### src/rtl/multi_channel_clock_divider_pkg.sv
// Shared constants and helpers for the multi-channel clock divider.
// Build option CLKDIV_SYNC_EN adds a phase-align `sync` input on the top level.
package multi_channel_clock_divider_pkg;

  localparam int unsigned MIN_DIV   = 32'd2;
  localparam int unsigned CLK_HZ    = 32'd50_000_000;
  localparam int unsigned DIV_1HZ   = CLK_HZ;
  localparam int unsigned DIV_100HZ = CLK_HZ / 32'd100;
  localparam int unsigned DIV_1KHZ  = CLK_HZ / 32'd1_000;

  // Width of a channel selector; a single channel still gets one select bit.
  function automatic int sel_width(input int channels);
    if (channels > 32'sd1) begin
      sel_width = $clog2(channels);
    end else begin
      sel_width = 32'sd1;
    end
  endfunction

endpackage

### src/rtl/multi_channel_clock_divider_channel.sv
// One divider channel: counter, active divisor, shadow divisor and registered tick/level.
// Shadow divisors are only applied at a wrap, while disabled, or on sync.
module multi_channel_clock_divider_channel
  import multi_channel_clock_divider_pkg::*;
#(
  parameter int          CNT_W       = 32'sd26,
  parameter int unsigned DEFAULT_DIV = 32'd50_000_000
)(
  input  logic             clock,
  input  logic             reset_n,
  input  logic             enable,
  input  logic             sync,
  input  logic             cfg_we,
  input  logic [CNT_W-1:0] cfg_divisor,
  output logic             tick,
  output logic             level,
  output logic             pending
);

  logic [CNT_W-1:0] cnt_r, div_r, shadow_r;
  logic             pending_r, tick_r, level_r;
  logic [CNT_W-1:0] cnt_nxt_s, div_nxt_s, shadow_nxt_s, clamp_s;
  logic             pending_nxt_s, tick_nxt_s, level_nxt_s;
  logic             wrap_s, accept_s, apply_s;

  // Next-state: counting, handshake accept and shadow apply.
  always_comb begin
    wrap_s        = (cnt_r == (div_r - CNT_W'(1'b1)));
    accept_s      = cfg_we && !pending_r;
    apply_s       = pending_r && (wrap_s || !enable || sync);
    cnt_nxt_s     = '0;
    div_nxt_s     = div_r;
    shadow_nxt_s  = shadow_r;
    pending_nxt_s = pending_r;
    tick_nxt_s    = 1'b0;
    level_nxt_s   = 1'b0;
    if (cfg_divisor < CNT_W'(MIN_DIV)) begin
      clamp_s = CNT_W'(MIN_DIV);
    end else begin
      clamp_s = cfg_divisor;
    end
    if (enable && !sync) begin
      tick_nxt_s  = wrap_s;
      level_nxt_s = (cnt_r >= {1'b0, div_r[CNT_W-1:1]});
      if (wrap_s) begin
        cnt_nxt_s = '0;
      end else begin
        cnt_nxt_s = cnt_r + CNT_W'(1'b1);
      end
    end else begin
      cnt_nxt_s = '0;
    end
    // accept requires !pending and apply requires pending, so they never collide
    if (apply_s) begin
      div_nxt_s     = shadow_r;
      pending_nxt_s = 1'b0;
    end else if (accept_s) begin
      shadow_nxt_s  = clamp_s;
      pending_nxt_s = 1'b1;
    end else begin
      pending_nxt_s = pending_r;
    end
  end

  // Channel state registers.
  always_ff @(posedge clock or negedge reset_n) begin
    if (!reset_n) begin
      cnt_r     <= '0;
      div_r     <= CNT_W'(DEFAULT_DIV);
      shadow_r  <= '0;
      pending_r <= 1'b0;
      tick_r    <= 1'b0;
      level_r   <= 1'b0;
    end else begin
      cnt_r     <= cnt_nxt_s;
      div_r     <= div_nxt_s;
      shadow_r  <= shadow_nxt_s;
      pending_r <= pending_nxt_s;
      tick_r    <= tick_nxt_s;
      level_r   <= level_nxt_s;
    end
  end

  assign tick    = tick_r;
  assign level   = level_r;
  assign pending = pending_r;

endmodule

### src/rtl/multi_channel_clock_divider.sv
// N-channel programmable clock divider with a valid/ready divisor reload port.
// Define CLKDIV_SYNC_EN to add the `sync` input that phase-aligns all channels.
module multi_channel_clock_divider
  import multi_channel_clock_divider_pkg::*;
#(
  parameter int          CHANNELS    = 32'sd4,
  parameter int          CNT_W       = 32'sd26,
  parameter int unsigned DEFAULT_DIV = 32'd50_000_000,
  parameter int          SEL_W       = sel_width(CHANNELS)
)(
  input  logic                clock,
  input  logic                reset_n,
  input  logic [CHANNELS-1:0] enable,
`ifdef CLKDIV_SYNC_EN
  input  logic                sync,
`endif
  input  logic                cfg_valid,
  output logic                cfg_ready,
  input  logic [SEL_W-1:0]    cfg_channel,
  input  logic [CNT_W-1:0]    cfg_divisor,
  output logic [CHANNELS-1:0] tick,
  output logic [CHANNELS-1:0] level,
  output logic [CHANNELS-1:0] pending
);

  logic                sync_s;
  logic [CHANNELS-1:0] cfg_we_s;

`ifdef CLKDIV_SYNC_EN
  assign sync_s = sync;
`else
  assign sync_s = 1'b0;
`endif

  // Config demux and ready mux; out-of-range selects are always ready and dropped.
  always_comb begin
    cfg_we_s  = '0;
    cfg_ready = 1'b1;
    for (int i = 0; i < CHANNELS; i++) begin
      if (cfg_channel == SEL_W'(i)) begin
        cfg_we_s[i] = cfg_valid;
        cfg_ready   = ~pending[i];
      end else begin
        cfg_we_s[i] = 1'b0;
      end
    end
  end

  for (genvar g = 0; g < CHANNELS; g++) begin : g_ch
    multi_channel_clock_divider_channel #(
      .CNT_W       (CNT_W),
      .DEFAULT_DIV (DEFAULT_DIV)
    ) u_ch (
      .clock       (clock),
      .reset_n     (reset_n),
      .enable      (enable[g]),
      .sync        (sync_s),
      .cfg_we      (cfg_we_s[g]),
      .cfg_divisor (cfg_divisor),
      .tick        (tick[g]),
      .level       (level[g]),
      .pending     (pending[g])
    );
  end

endmodule
### config.mk
export PLATFORM = asap7
export DESIGN_NAME = multi_channel_clock_divider
export DESIGN_NICKNAME = d
export VERILOG_FILES = /design/src/rtl/multi_channel_clock_divider_pkg.sv /design/src/rtl/multi_channel_clock_divider_channel.sv /design/src/rtl/multi_channel_clock_divider.sv
export SDC_FILE = /design/constraint.sdc
export NUM_CORES = 1
export LEC_CHECK = 0
export ABC_AREA = 0
export CORE_MARGIN = 1
export CORE_UTILIZATION = 50
export CORNER = BC
export CTS_BUF_LIST = BUFx2_ASAP7_75t_R
export CTS_CLUSTER_SIZE = 30
export DETAILED_ROUTE_END_ITERATION = 6
export DONT_BUFFER_PORTS = 1
export PLACE_DENSITY = 0.68
export SETUP_SLACK_MARGIN = 2.0
export SYNTH_ARGS = -nofsm -noshare
export SYNTH_HDL_FRONTEND = slang
export SYNTH_HIERARCHICAL = 1
export SYNTH_MINIMUM_KEEP_SIZE = 0
export SYNTH_SLANG_ARGS = --single-unit
### constraint.sdc
# times in ps, capacitances in fF
create_clock -name clock -period 550 [get_ports clock]
set_input_delay 82.5 -clock clock [delete_from_list [all_inputs] [get_ports clock]]
set_output_delay 82.5 -clock clock [all_outputs]
set_load 5 [all_outputs]
After elaboration in Yosys (flattened, before gate mapping)
Index checks and enable logic that the tools add are counted.

Bits in read-only memories: 0. Register bits after elaboration: 324. Latch bits: 0. Bits in writable memories: 0. Bits of input ports: 35. Memories: 0. Logic and storage cells: 114. Output and inout bits: 13.

$lt $le $gt $ge: 5. Add/subtract/negate cells: 8. Shift-type cells: 0. Eq/ne operators: 7. Reductions and logical operators: 29. Div/mod/pow operators: 0. Multiply operators: 0. Mux-type cells: 33. Bitwise logic cells: 8.

Operators with widths (count): 26-bit two-way mux (9); 26-bit by 1-bit adder with 26-bit output (second input constant) (4); 26-bit == test (4); 26-bit by 25-bit >= comparator with 1-bit output (4); 26-bit by 1-bit subtractor with 26-bit output (second input constant) (4); 26-bit by 2-bit < comparator with 1-bit output (second input constant) (1); 1-bit two-way mux (24); 1-bit logical AND (8); 1-bit logical NOT (8); 1-bit inverter (8); 2-bit AND reduction (4); 2-bit nonzero test (4); 2-bit == test (second input constant) (2); 1-bit logical OR (4); 2-bit by 1-bit == test with 1-bit output (second input constant) (1); 2-bit logical NOT (1).

Logic depth before layout (Yosys ltp)
Gate-level depths: netlist of run 1.

Depth after elaboration: 6. Depth in mapped cells: 12. Gate-level depth less buffers: 7.

Hierarchy
Netlist of run 1, hierarchy kept.

Modules (own cells, without submodules): multi_channel_clock_divider_channel (area each 93.297 um^2, sequential area each 30.705 um^2, times used 4, cells each 693); multi_channel_clock_divider (area each 1.050 um^2, sequential area each 0.000 um^2, times used 1, cells each 13).

Worst setup path after synthesis of run 1
No wires, ideal clock.

Path kind: register -> register. Start point: register g_ch[0].u_ch.div_r[4]. End point: register g_ch[0].u_ch.cnt_r[12]. Buffers on the path: 3. Required time: 535.0 ps. Path slack: 253.5 ps. Arrival: 281.5 ps. Period minus slack after synthesis: 296.5 ps. Library setup time: 15.0 ps. Stages on the path, launching flop included: 11. Cell sequence: DFFASRHQNx1 -> BUFx6f -> AND5x2 -> BUFx6f -> AND5x1 -> XNOR2x2 -> OA211x2 -> NAND3x1 -> OR3x2 -> BUFx6f -> AND4x1.

Word-level cells in the longest chain between the ends: 4.

Ends and longest elaborated chain: from (decl) (RTL line multi_channel_clock_divider_channel.sv:20) `logic [CNT_W-1:0] cnt_r, div_r, shadow_r;`; from (signal assigned) (RTL line multi_channel_clock_divider_channel.sv:69) `div_r <= CNT_W'(DEFAULT_DIV);`; from (signal assigned) (RTL line multi_channel_clock_divider_channel.sv:76) `div_r <= div_nxt_s;`; 26-bit by 1-bit subtractor with 26-bit output (RTL line multi_channel_clock_divider_channel.sv:28) `wrap_s = (cnt_r == (div_r - CNT_W'(1'b1)));`; 26-bit == test (RTL line multi_channel_clock_divider_channel.sv:28); 26-bit two-way mux (RTL line multi_channel_clock_divider_channel.sv:45) `if (wrap_s) begin`; 26-bit two-way mux (RTL line multi_channel_clock_divider_channel.sv:42) `if (enable && !sync) begin`; net g_ch[0].u_ch.cnt_nxt_s[12] (RTL line multi_channel_clock_divider_channel.sv:22) `logic [CNT_W-1:0] cnt_nxt_s, div_nxt_s, shadow_nxt_s, clamp_s;`; to (signal assigned) (RTL line multi_channel_clock_divider_channel.sv:75) `cnt_r <= cnt_nxt_s;`; to (decl) (RTL line multi_channel_clock_divider_channel.sv:20).

The timed path passes the listed nets, and every way through them passes these cells. A chain may end at the register's enable or synchronous reset.

Worst setup path after layout of run 1
Start point: register g_ch[0].u_ch.pending_r. End point: output port cfg_ready.

Word-level cells in the longest chain between the ends: 5.

Ends and longest elaborated chain: from (decl) (RTL line multi_channel_clock_divider_channel.sv:21) `logic pending_r, tick_r, level_r;`; from (signal assigned) (RTL line multi_channel_clock_divider_channel.sv:78) `pending_r <= pending_nxt_s;`; 1-bit inverter (RTL line multi_channel_clock_divider.sv:42) `cfg_ready = ~pending[i];`; 1-bit two-way mux (4 in a row) (RTL line multi_channel_clock_divider.sv:40) `if (cfg_channel == SEL_W'(i)) begin`; to (decl) (RTL line multi_channel_clock_divider.sv:18) `output logic cfg_ready,`.

No other way between the ends.

==> impl_metrics.json, run 1 <==
{
  "status": "finished clean",
  "cts_buffers": 58,
  "cts-htree-levels": 2,
  "grt_max_degree": 102,
  "clk_pin_slew_ps": 19,
  "root_buffer": "BUFx2",
  "power_switching_share": 0.413,
  "syn_to_final_growth_pct": 1.68,
  "hpwl_um": 5390,
  "cts_resized": 0,
  "firstDrtPassIters": 4,
  "crit_path_start_kind": "register",
  "drtAntennaViolNets": 0,
  "grt_pass1_vias": 24300,
  "r2r_slack_ps": 130,
  "dr_wl_m4_um": 1020,
  "postCtsHoldBufs": 5,
  "fin_nets": 2957,
  "tns_ps": 0,
  "p_leak_nw": 199,
  "crit_type": "reg2out",
  "synth.ff_latch_count": 324,
  "postCtsSetupBuffers": 0,
  "initial_core_util": 0.502,
  "maxCapViolations": 0,
  "m3_length_um": 4140,
  "ys.flop_type": "DFFASRHQNx1",
  "grt_usage": 0.110,
  "combinationalPowerShare": 0.482,
  "cts_tree": "built",
  "die_w_um": 29.4,
  "wl_m2_um": 2980,
  "route.detailed.drc": 0,
  "drive_gt1_frac": 0.280,
  "final_hold_viol_count": 0,
  "gp_congestion": 0.589,
  "drt_wl_total_um": 8330,
  "powerDensity_nw_per_um2": 8200,
  "grt_pass1_wl_um": 12700,
  "clk_latency_ps": 85,
  "yosys.area.top_type_share": 0.328,
  "asyncSetResetFlopFracSynth": 1.00,
  "fin_crit_ps": 459,
  "fp.coreArea_sq_um": 745,
  "synth.area.top_cells": "DFFASRHQNx1 33%, OA211x2 8.1%, XNOR2x2 7.0%",
  "slew_viol_final": 0,
  "drtIter0Drc": 1014,
  "synth.most_common_cell": "DFFASRHQNx1",
  "rsz0062_at_grt": "no",
  "cp-end-kind": "output pin",
  "die_y_um": 29.4,
  "synth_largest_area_cell": "DFFASRHQNx1",
  "synth_cell_types": 46,
  "hp-class": "in2reg",
  "num_antenna_cells": 0,
  "rows": 101,
  "worstPathArrival_ps": 377,
  "p_seq_frac": 0.339,
  "syn_area_per_cell_sq_um": 0.134,
  "syn_inst": 2785,
  "fmax_mhz": 2180,
  "p_switching_mw": 1.29,
  "placed_cell_area_sq_um": 371,
  "wl_per_cell_um": 2.59,
  "ir_drop_v": 0.00244,
  "syn_area_sq_um": 374,
  "ys_top_cells_by_count": "324 x DFFASRHQNx1, 281 x NAND2x1, 261 x OA211x2, 250 x INVx1, 212 x AND3x1",
  "vias_per_cell": 8.62,
  "tightest_slew_ps": 291,
  "relSlewSlack": 0.0920,
  "fin_skew_ps": 9.04,
  "cts_buffer_depth": 3,
  "overflow": 0,
  "final_cell_area_sq_um": 381,
  "finalSetupViolCount": 0,
  "required_ps": 468,
  "p_int_mw": 1.83,
  "vias": 27700,
  "yosysWarnings": 36,
  "p_clk_frac": 0.179,
  "synth.yosys.seq_area_share": 0.328,
  "post-route-period-util": 0.835,
  "die-area_sq_um": 862,
  "port_buffers": 0,
  "crit_fanout": 101,
  "io_pins": 48,
  "cts_sinks": 324
}
## metrics by stage
stage	std cells	setup slack, ps	total power, mW	util	hold WS, ps
final	3215	90.5	3.12	0.511	11.0
after global routing	3215	116	3.23	0.511	-1.63
after CTS	3190	146	3.10	0.508	0.982
after detailed placement	3085	154	2.55	0.498	39.4
after global placement	3085	155	2.53	0.498	38.7
after floorplan	3108	254	2.54	-	37.2
## power groups by stage
stage	sequential (mW)	clock, mW	combinational, mW
floorplan	0.880	0	1.66
CTS	1.05	0.566	1.48
finish	1.06	0.559	1.50
global route	1.07	0.602	1.55
detailed placement	1.07	0	1.47
global placement	1.07	0	1.46
## path summary, 6_finish.rpt
| check | start | endpoint | cells after the start |
|---|---|---|---|
| max | g_ch[0].u_ch/pending | cfg_ready | 5 |
| min | cfg_divisor[23] | g_ch[2].u_ch/shadow_r[23] | 2 |
| max reg2reg | g_ch[0].u_ch/div_r[5] | g_ch[0].u_ch/div_r[8] | 7 |
| min reg2reg | g_ch[1].u_ch/shadow_r[1] | g_ch[1].u_ch/shadow_r[1] | 1 |
| max in group asynchronous | reset_n | g_ch[2].u_ch/div_r[14] | 3 |
| min in group asynchronous | reset_n | g_ch[3].u_ch/level | 2 |
## flip-flops by register name, indices dropped and copies added (netlist names)
name                flops
g_ch.u_ch/tick          4
g_ch.u_ch/level         4
g_ch.u_ch/shadow_r    104
g_ch.u_ch/div_r       104
g_ch.u_ch/cnt_r       104
g_ch.u_ch/pending       4
## cell families (layout without fill, tap and decap cells)
family                   after synthesis  after routing  share of synthesized area
AND/OR/NAND/NOR                     1114           1114                      0.293
AO/OA/AOI/OAI                        551            551                      0.171
XOR/XNOR                             240            240                      0.103
other                                  5            328                   0.000584
buffers and inverters                539            393                     0.0998
adder cells (fa/ha/maj)               12             12                    0.00421
flip-flops                           324            324                      0.328
## layer usage
metal | up-vias | track usage | share of wire
M1 | 9931 | - | -
M2 | 15600 | 0.264 | 0.36
M3 | 2040 | 0.223 | 0.50
M4 | 183 | 0.0323 | 0.12
M5 | 15 | 0.0185 | 0.019
M6 | 2 | 0 | 0.0025
M7 | - | 0.000324 | 0.00012
## area by class of cell
type / count / area (sq um)
repair buffers: 42 / 3.94
multi-input cells: 1917 / 214
inverters: 251 / 11.0
fillers: 3903 / 365
clock inverters: 9 / 0.554
clock buffers: 91 / 6.63
flip-flops and latches: 324 / 123
well taps: 253 / 7.38
tie cells: 328 / 14.3
## critical path, cell delays in order, from the launching register on
cell	delay [ps]
DFFASRHQNx1	45
BUFx6f	25
INVx1	78
INVx1	12
OA211x2	25
AO21x2	25
## placed cells by master, fill, tap and decap left out, drive strengths merged, types with 16 or more instances in the layout
cell and n:
OA21 28, OAI21 49, NOR3 16, DFFASRHQN 324, XOR2 68, AO22 24, NAND2 281, OR5 132
AND2 56, BUF 133, INV 260, NOR2 24, NAND3 16, AND3 216, AND5 32, XNOR2 172
OR4 36, AO21 117, TIEHI 324, OR3 148, AND4 128, OA211 261, OR2 29
Power figures use the tool's default switching activity.
==> run 2, diff against run 1 <==
==> constraint.sdc (replaced) <==
# times in ps, capacitances in fF
create_clock -name clock -period 460 [get_ports clock]
set_input_delay 69 -clock clock [delete_from_list [all_inputs] [get_ports clock]]
set_output_delay 69 -clock clock [all_outputs]
set_load 5 [all_outputs]
==> run 2 against run 1 <==
  * Count of clock-buffer cells in the layout is 1 higher
  * Sequential power is 20% higher
  * Clock skew is 0.18 ps lower
  * Flip-flop and latch count stayed put
  * Non-clock buffer count is 31 higher
  * First-iteration DRC count is 3.0% lower
  * Clock power is 23% higher
  * Utilization is 0.35 points higher
  * Critical path depth is 3 higher
  * Cell count is 1.1% higher
  * Critical path type is now reg2reg
  * Largest cell class unchanged
  * Highest routed layer is now M6
==> impl_metrics.json, run 2 (synthesized netlist as in run 1, its figures left out) <==
{
  "status": "finished clean",
  "r2r_end": "g_ch[2].u_ch/div_r[3]",
  "cp-end-kind": "register",
  "reg2reg_depth": 8,
  "required_ps": 539,
  "die_w_um": 29.4,
  "slew_viol_final": 0,
  "postCtsSetupBuffers": 0,
  "worstPathArrival_ps": 457,
  "relSlewSlack": 0.0278,
  "grt_pass1_vias": 24700,
  "p_seq_frac": 0.336,
  "crit_fanout": 16,
  "p_switching_mw": 1.57,
  "use_m4": 0.0347,
  "post-route-period-util": 0.820,
  "hpwl_um": 5540,
  "top_usage_layer": "M2",
  "drtIter0Drc": 984,
  "grtUsagem2": 0.284,
  "fin_skew_ps": 8.86,
  "top_regs": "g_ch.u_ch/cnt_r (104), g_ch.u_ch/div_r (104), g_ch.u_ch/shadow_r (104)",
  "fin_crit_ps": 377,
  "port_buffers": 0,
  "p_clk_frac": 0.183,
  "maxCapViolations": 0,
  "p_int_mw": 2.20,
  "min-delay-start": "enable[2]",
  "final_cell_mix": "324 x DFFASRHQNx1, 324 x TIEHIx1, 281 x NAND2x1",
  "grt_pass1_wl_um": 13300,
  "combinationalPowerShare": 0.481,
  "timing.hold.ws_ps": 11.1,
  "cts-htree-levels": 2,
  "die-area_sq_um": 862,
  "place_ws_ps": 97.6,
  "clk_latency_ps": 86,
  "rows": 101,
  "num_antenna_cells": 0,
  "cts_resized": 0,
  "grt_usage": 0.117,
  "io_pins": 48,
  "gp_congestion": 0.576,
  "die_y_um": 29.4,
  "reg2reg_from": "g_ch[2].u_ch/div_r[5]",
  "wl_per_cell_um": 2.68,
  "crit_type": "reg2reg",
  "root_buffer": "BUFx2",
  "tightest_slew_ps": 311,
  "rsz0062_at_grt": "no",
  "hold_path_depth": 3,
  "drt_wl_total_um": 8700,
  "fin_nets": 2989,
  "r2r_slack_ps": 83,
  "clk_pin_slew_ps": 21,
  "hp-class": "in2reg",
  "p_leak_nw": 202,
  "layout.cells.non_filler": 3251,
  "initial_core_util": 0.502,
  "power_switching_share": 0.416,
  "syn_to_final_growth_pct": 2.38,
  "fillers": 3907,
  "vias": 28100,
  "fp.coreArea_sq_um": 745,
  "finalSetupViolCount": 0,
  "tns_ps": 0,
  "cts_sinks": 324,
  "cts_buffers": 59,
  "powerDensity_nw_per_um2": 9830,
  "use_m3": 0.235,
  "setup.worst_path.start": "g_ch[2].u_ch/div_r[5]",
  "firstDrtPassIters": 6,
  "worst_slack_ps": 82.6,
  "fmax_mhz": 2650,
  "route.detailed.drc": 0,
  "drive_gt1_frac": 0.289,
  "postCtsHoldBufs": 36,
  "whs_endpoint": "g_ch[2].u_ch/pending",
  "drtAntennaViolNets": 0,
  "ir_drop_v": 0.00272,
  "overflow": 0,
  "cts_tree": "built",
  "final_hold_viol_count": 0,
  "grt_max_degree": 101,
  "dp.cells": 3099,
  "cts_buffer_depth": 3,
  "vias_per_cell": 8.64,
  "crit_path_start_kind": "register"
}
## run 2: cell count changes in the layout (fill, tap and decap cells not counted), sizes merged
cell	before	now
BUF	133	165
INV	260	264
## run 2: layout make-up
class | instances | area (sq um) | area share
Inverter | 251 | 11.0 | 0.0287
Tap cell | 253 | 7.38 | 0.0193
Clock buffer | 92 | 6.71 | 0.0175
Timing Repair Buffer | 73 | 6.28 | 0.0164
Multi-Input combinational cell | 1917 | 214 | 0.558
Clock inverter | 13 | 0.773 | 0.00202
Sequential cell | 324 | 123 | 0.321
Tie cell | 328 | 14.3 | 0.0374
## run 2: how the worst max path moves through the flow
stage / slack, ps / endpoint
floorplan: 164 / g_ch[0].u_ch/cnt_r[12]
global placement: 99 / g_ch[2].u_ch/div_r[7]
detailed placement: 98 / g_ch[2].u_ch/div_r[3]
CTS: 81 / cfg_ready
global route: 58 / cfg_ready
finish: 83 / g_ch[2].u_ch/div_r[3]
## run 2: power by group through the flow
stage	Combinational (mW)	Sequential, mW	Clock, mW
floorplan	1.98	1.05	0
global placement	1.75	1.28	0
detailed placement	1.77	1.28	0
CTS	1.79	1.26	0.690
global route	1.87	1.28	0.736
finish	1.81	1.27	0.688
## run 2: layer usage
metal,wire (um),vias up
M5,211,26
M6,36,0
M3,4230,2162
M2,3050,15700
M7,0,-
M4,1180,204
M1,-,9997
## run 2: stage by stage
stage          area, sq um  utilization  power (mW)
3_3_place_gp           372        0.500        3.02
4_1_cts                382        0.513        3.74
3_5_place_dp           372        0.500        3.05
6_report               383        0.514        3.76
2_1_floorplan          388            -        3.03
5_1_grt                383        0.514        3.89
## run 2: critical path, stage by stage, from the launching register on
cell,delay [ps]
DFFASRHQNx1,76
AND4x1,51
AND4x2,31
XNOR2x2,27
AO21x1,16
OR5x1,63
BUFx3,36
OR5x1,34
OA211x2,27
==> run 3, diff against run 2 <==
--- a/config.mk
+++ b/config.mk
@@ -13,7 +13,7 @@
 export CTS_CLUSTER_SIZE = 30
 export DETAILED_ROUTE_END_ITERATION = 6
 export DONT_BUFFER_PORTS = 1
-export PLACE_DENSITY = 0.68
+export PLACE_DENSITY = 0.7
 export SETUP_SLACK_MARGIN = 2.0
 export SYNTH_ARGS = -nofsm -noshare
 export SYNTH_HDL_FRONTEND = slang
==> constraint.sdc (replaced) <==
# times in ps, capacitances in fF
create_clock -name clock -period 340 [get_ports clock]
set_input_delay 51 -clock clock [delete_from_list [all_inputs] [get_ports clock]]
set_output_delay 51 -clock clock [all_outputs]
set_load 5 [all_outputs]
==> run 3 against run 2 <==
  * Cell area is 3.9% higher
  * Clock power is 27% higher
  * Register-to-register slack worse by 71 ps
  * Die area stayed put
  * Critical path type unchanged
  * Non-clock buffer count is 183 higher
  * Wire length is 0.40% lower
  * First-iteration DRC count is 14% lower
  * Combinational power is 56% higher
  * Sequential power is 18% higher
  * Critical path depth stayed put
  * Flip-flop and latch count stayed put
  * Clock skew is 1.6 ps lower
==> impl_metrics.json, run 3 (synthesized netlist as in run 1, its figures left out) <==
{
  "post-route-period-util": 0.967,
  "grt_max_degree": 178,
  "grt_pass1_vias": 25200,
  "m3_length_um": 4360,
  "powerDensity_nw_per_um2": 13100,
  "relSlewSlack": 0.205,
  "reg2reg_depth": 8,
  "fin_crit_ps": 329,
  "fp.coreArea_sq_um": 745,
  "io_pins": 48,
  "crit_type": "reg2reg",
  "post-route-util": 0.534,
  "die_w_um": 29.4,
  "placed_cell_area_sq_um": 384,
  "port_buffers": 0,
  "finalSetupViolCount": 0,
  "hp-class": "in2reg",
  "status": "finished clean",
  "worst_slack_ps": 11.3,
  "clk_pin_slew_ps": 21,
  "firstDrtPassIters": 4,
  "cp-end-kind": "register",
  "die-area_sq_um": 862,
  "fin_nets": 3170,
  "cts_buffer_depth": 3,
  "tns_ps": 0,
  "place_ws_ps": 25.0,
  "total_power_mw": 5.20,
  "fmax_mhz": 3040,
  "syn_to_final_growth_pct": 6.42,
  "vias": 28600,
  "required_ps": 415,
  "route.detailed.drc": 0,
  "gp_congestion": 0.576,
  "cts-htree-levels": 2,
  "cts_sinks": 324,
  "fin_skew_ps": 7.23,
  "num_antenna_cells": 0,
  "crit_fanout": 25,
  "grt_pass1_wl_um": 13300,
  "root_buffer": "BUFx2",
  "hpwl_um": 5670,
  "cts_tree": "built",
  "clk_latency_ps": 83,
  "final_hold_viol_count": 0,
  "ir_drop_v": 0.00384,
  "rows": 101,
  "cts_buffers": 57,
  "slew_viol_final": 0,
  "overflow": 0,
  "drt_wl_total_um": 8660,
  "maxCapViolations": 0,
  "wl_m2_um": 2950,
  "grt_usage": 0.117,
  "drtIter0Drc": 846,
  "drive_gt1_frac": 0.328,
  "die_y_um": 29.4,
  "crit_path_start_kind": "register",
  "hold_path_depth": 3,
  "rsz0062_at_grt": "no",
  "p_leak_nw": 219,
  "drtAntennaViolNets": 0,
  "vias_per_cell": 8.37,
  "dr_wl_m4_um": 1150,
  "tightest_slew_ps": 255,
  "final_cell_mix": "324 x DFFASRHQNx1, 324 x TIEHIx1, 281 x NAND2x1",
  "top_regs": "g_ch.u_ch/cnt_r (104), g_ch.u_ch/div_r (104), g_ch.u_ch/shadow_r (104)",
  "worstPathArrival_ps": 404,
  "final_cell_area_sq_um": 398,
  "initial_core_util": 0.502,
  "wl_per_cell_um": 2.53
}
run 3: cell type report:
type	count	area, sq um
fill	3801	347
multi-input combinational	1917	214
sequential	324	123
timing repair buffer	256	22.1
tie	328	14.3
inverter	251	11.0
tap	253	7.38
clock buffer	81	5.90
clock inverter	14	0.831
run 3: timing repair:
| item | 4_1_cts | 5_1_grt |
|---|---|---|
| gates resized for setup | 0 | 1 |
| hold buffers | 101 | 6 |
| endpoints found under the setup margin | 0 | 1 |
| setup buffers | 0 | 0 |
| hold endpoints to repair | 237 | 8 |
run 3: report_power, final:
group | total (mW) | switching, mW | internal [mW]
logic | 2.83 | 1.39 | 1.44
registers | 1.50 | 0.191 | 1.31
clock network | 0.875 | 0.552 | 0.323
total | 5.20 | 2.14 | 3.07
run 3: worst max-delay path, cell delays in order (launching register included):
cell	delay, ps
DFFASRHQNx1	50
AND5x2	45
AND4x2	33
XNOR2x2	27
AO21x1	16
OR5x1	41
BUFx3	32
OR5x1	36
OA211x2	27
run 3: metrics by stage:
| step | std cells | hold WS [ps] |
|---|---|---|
| final | 3424 | 10.4 |
| after global routing | 3424 | 0.297 |
| after CTS | 3418 | 0.469 |
| after detailed placement | 3222 | 39.2 |
| after global placement | 3222 | 38.6 |
| after floorplan | 3108 | 25.2 |
run 3: layer usage:
| layer | share of wire | global-route usage |
|---|---|---|
| M7 | 0 | 0 |
| M6 | 0.0013 | 0.00107 |
| M5 | 0.022 | 0.0226 |
| M4 | 0.13 | 0.0323 |
| M3 | 0.50 | 0.243 |
| M2 | 0.34 | 0.274 |
run 3: worst paths after layout:
| check | startpoint | endpoint | slack [ps] |
|---|---|---|---|
| max in group asynchronous | reset_n | g_ch[0].u_ch/div_r[23] | 88 |
| min in group asynchronous | reset_n | g_ch[3].u_ch/level | 13 |
| max reg2reg | g_ch[1].u_ch/div_r[1] | g_ch[1].u_ch/div_r[21] | 11 |
| min | enable[3] | g_ch[3].u_ch/cnt_r[25] | 10 |
| min reg2reg | g_ch[1].u_ch/shadow_r[24] | g_ch[1].u_ch/shadow_r[24] | 48 |
| max | g_ch[1].u_ch/div_r[1] | g_ch[1].u_ch/div_r[21] | 11 |
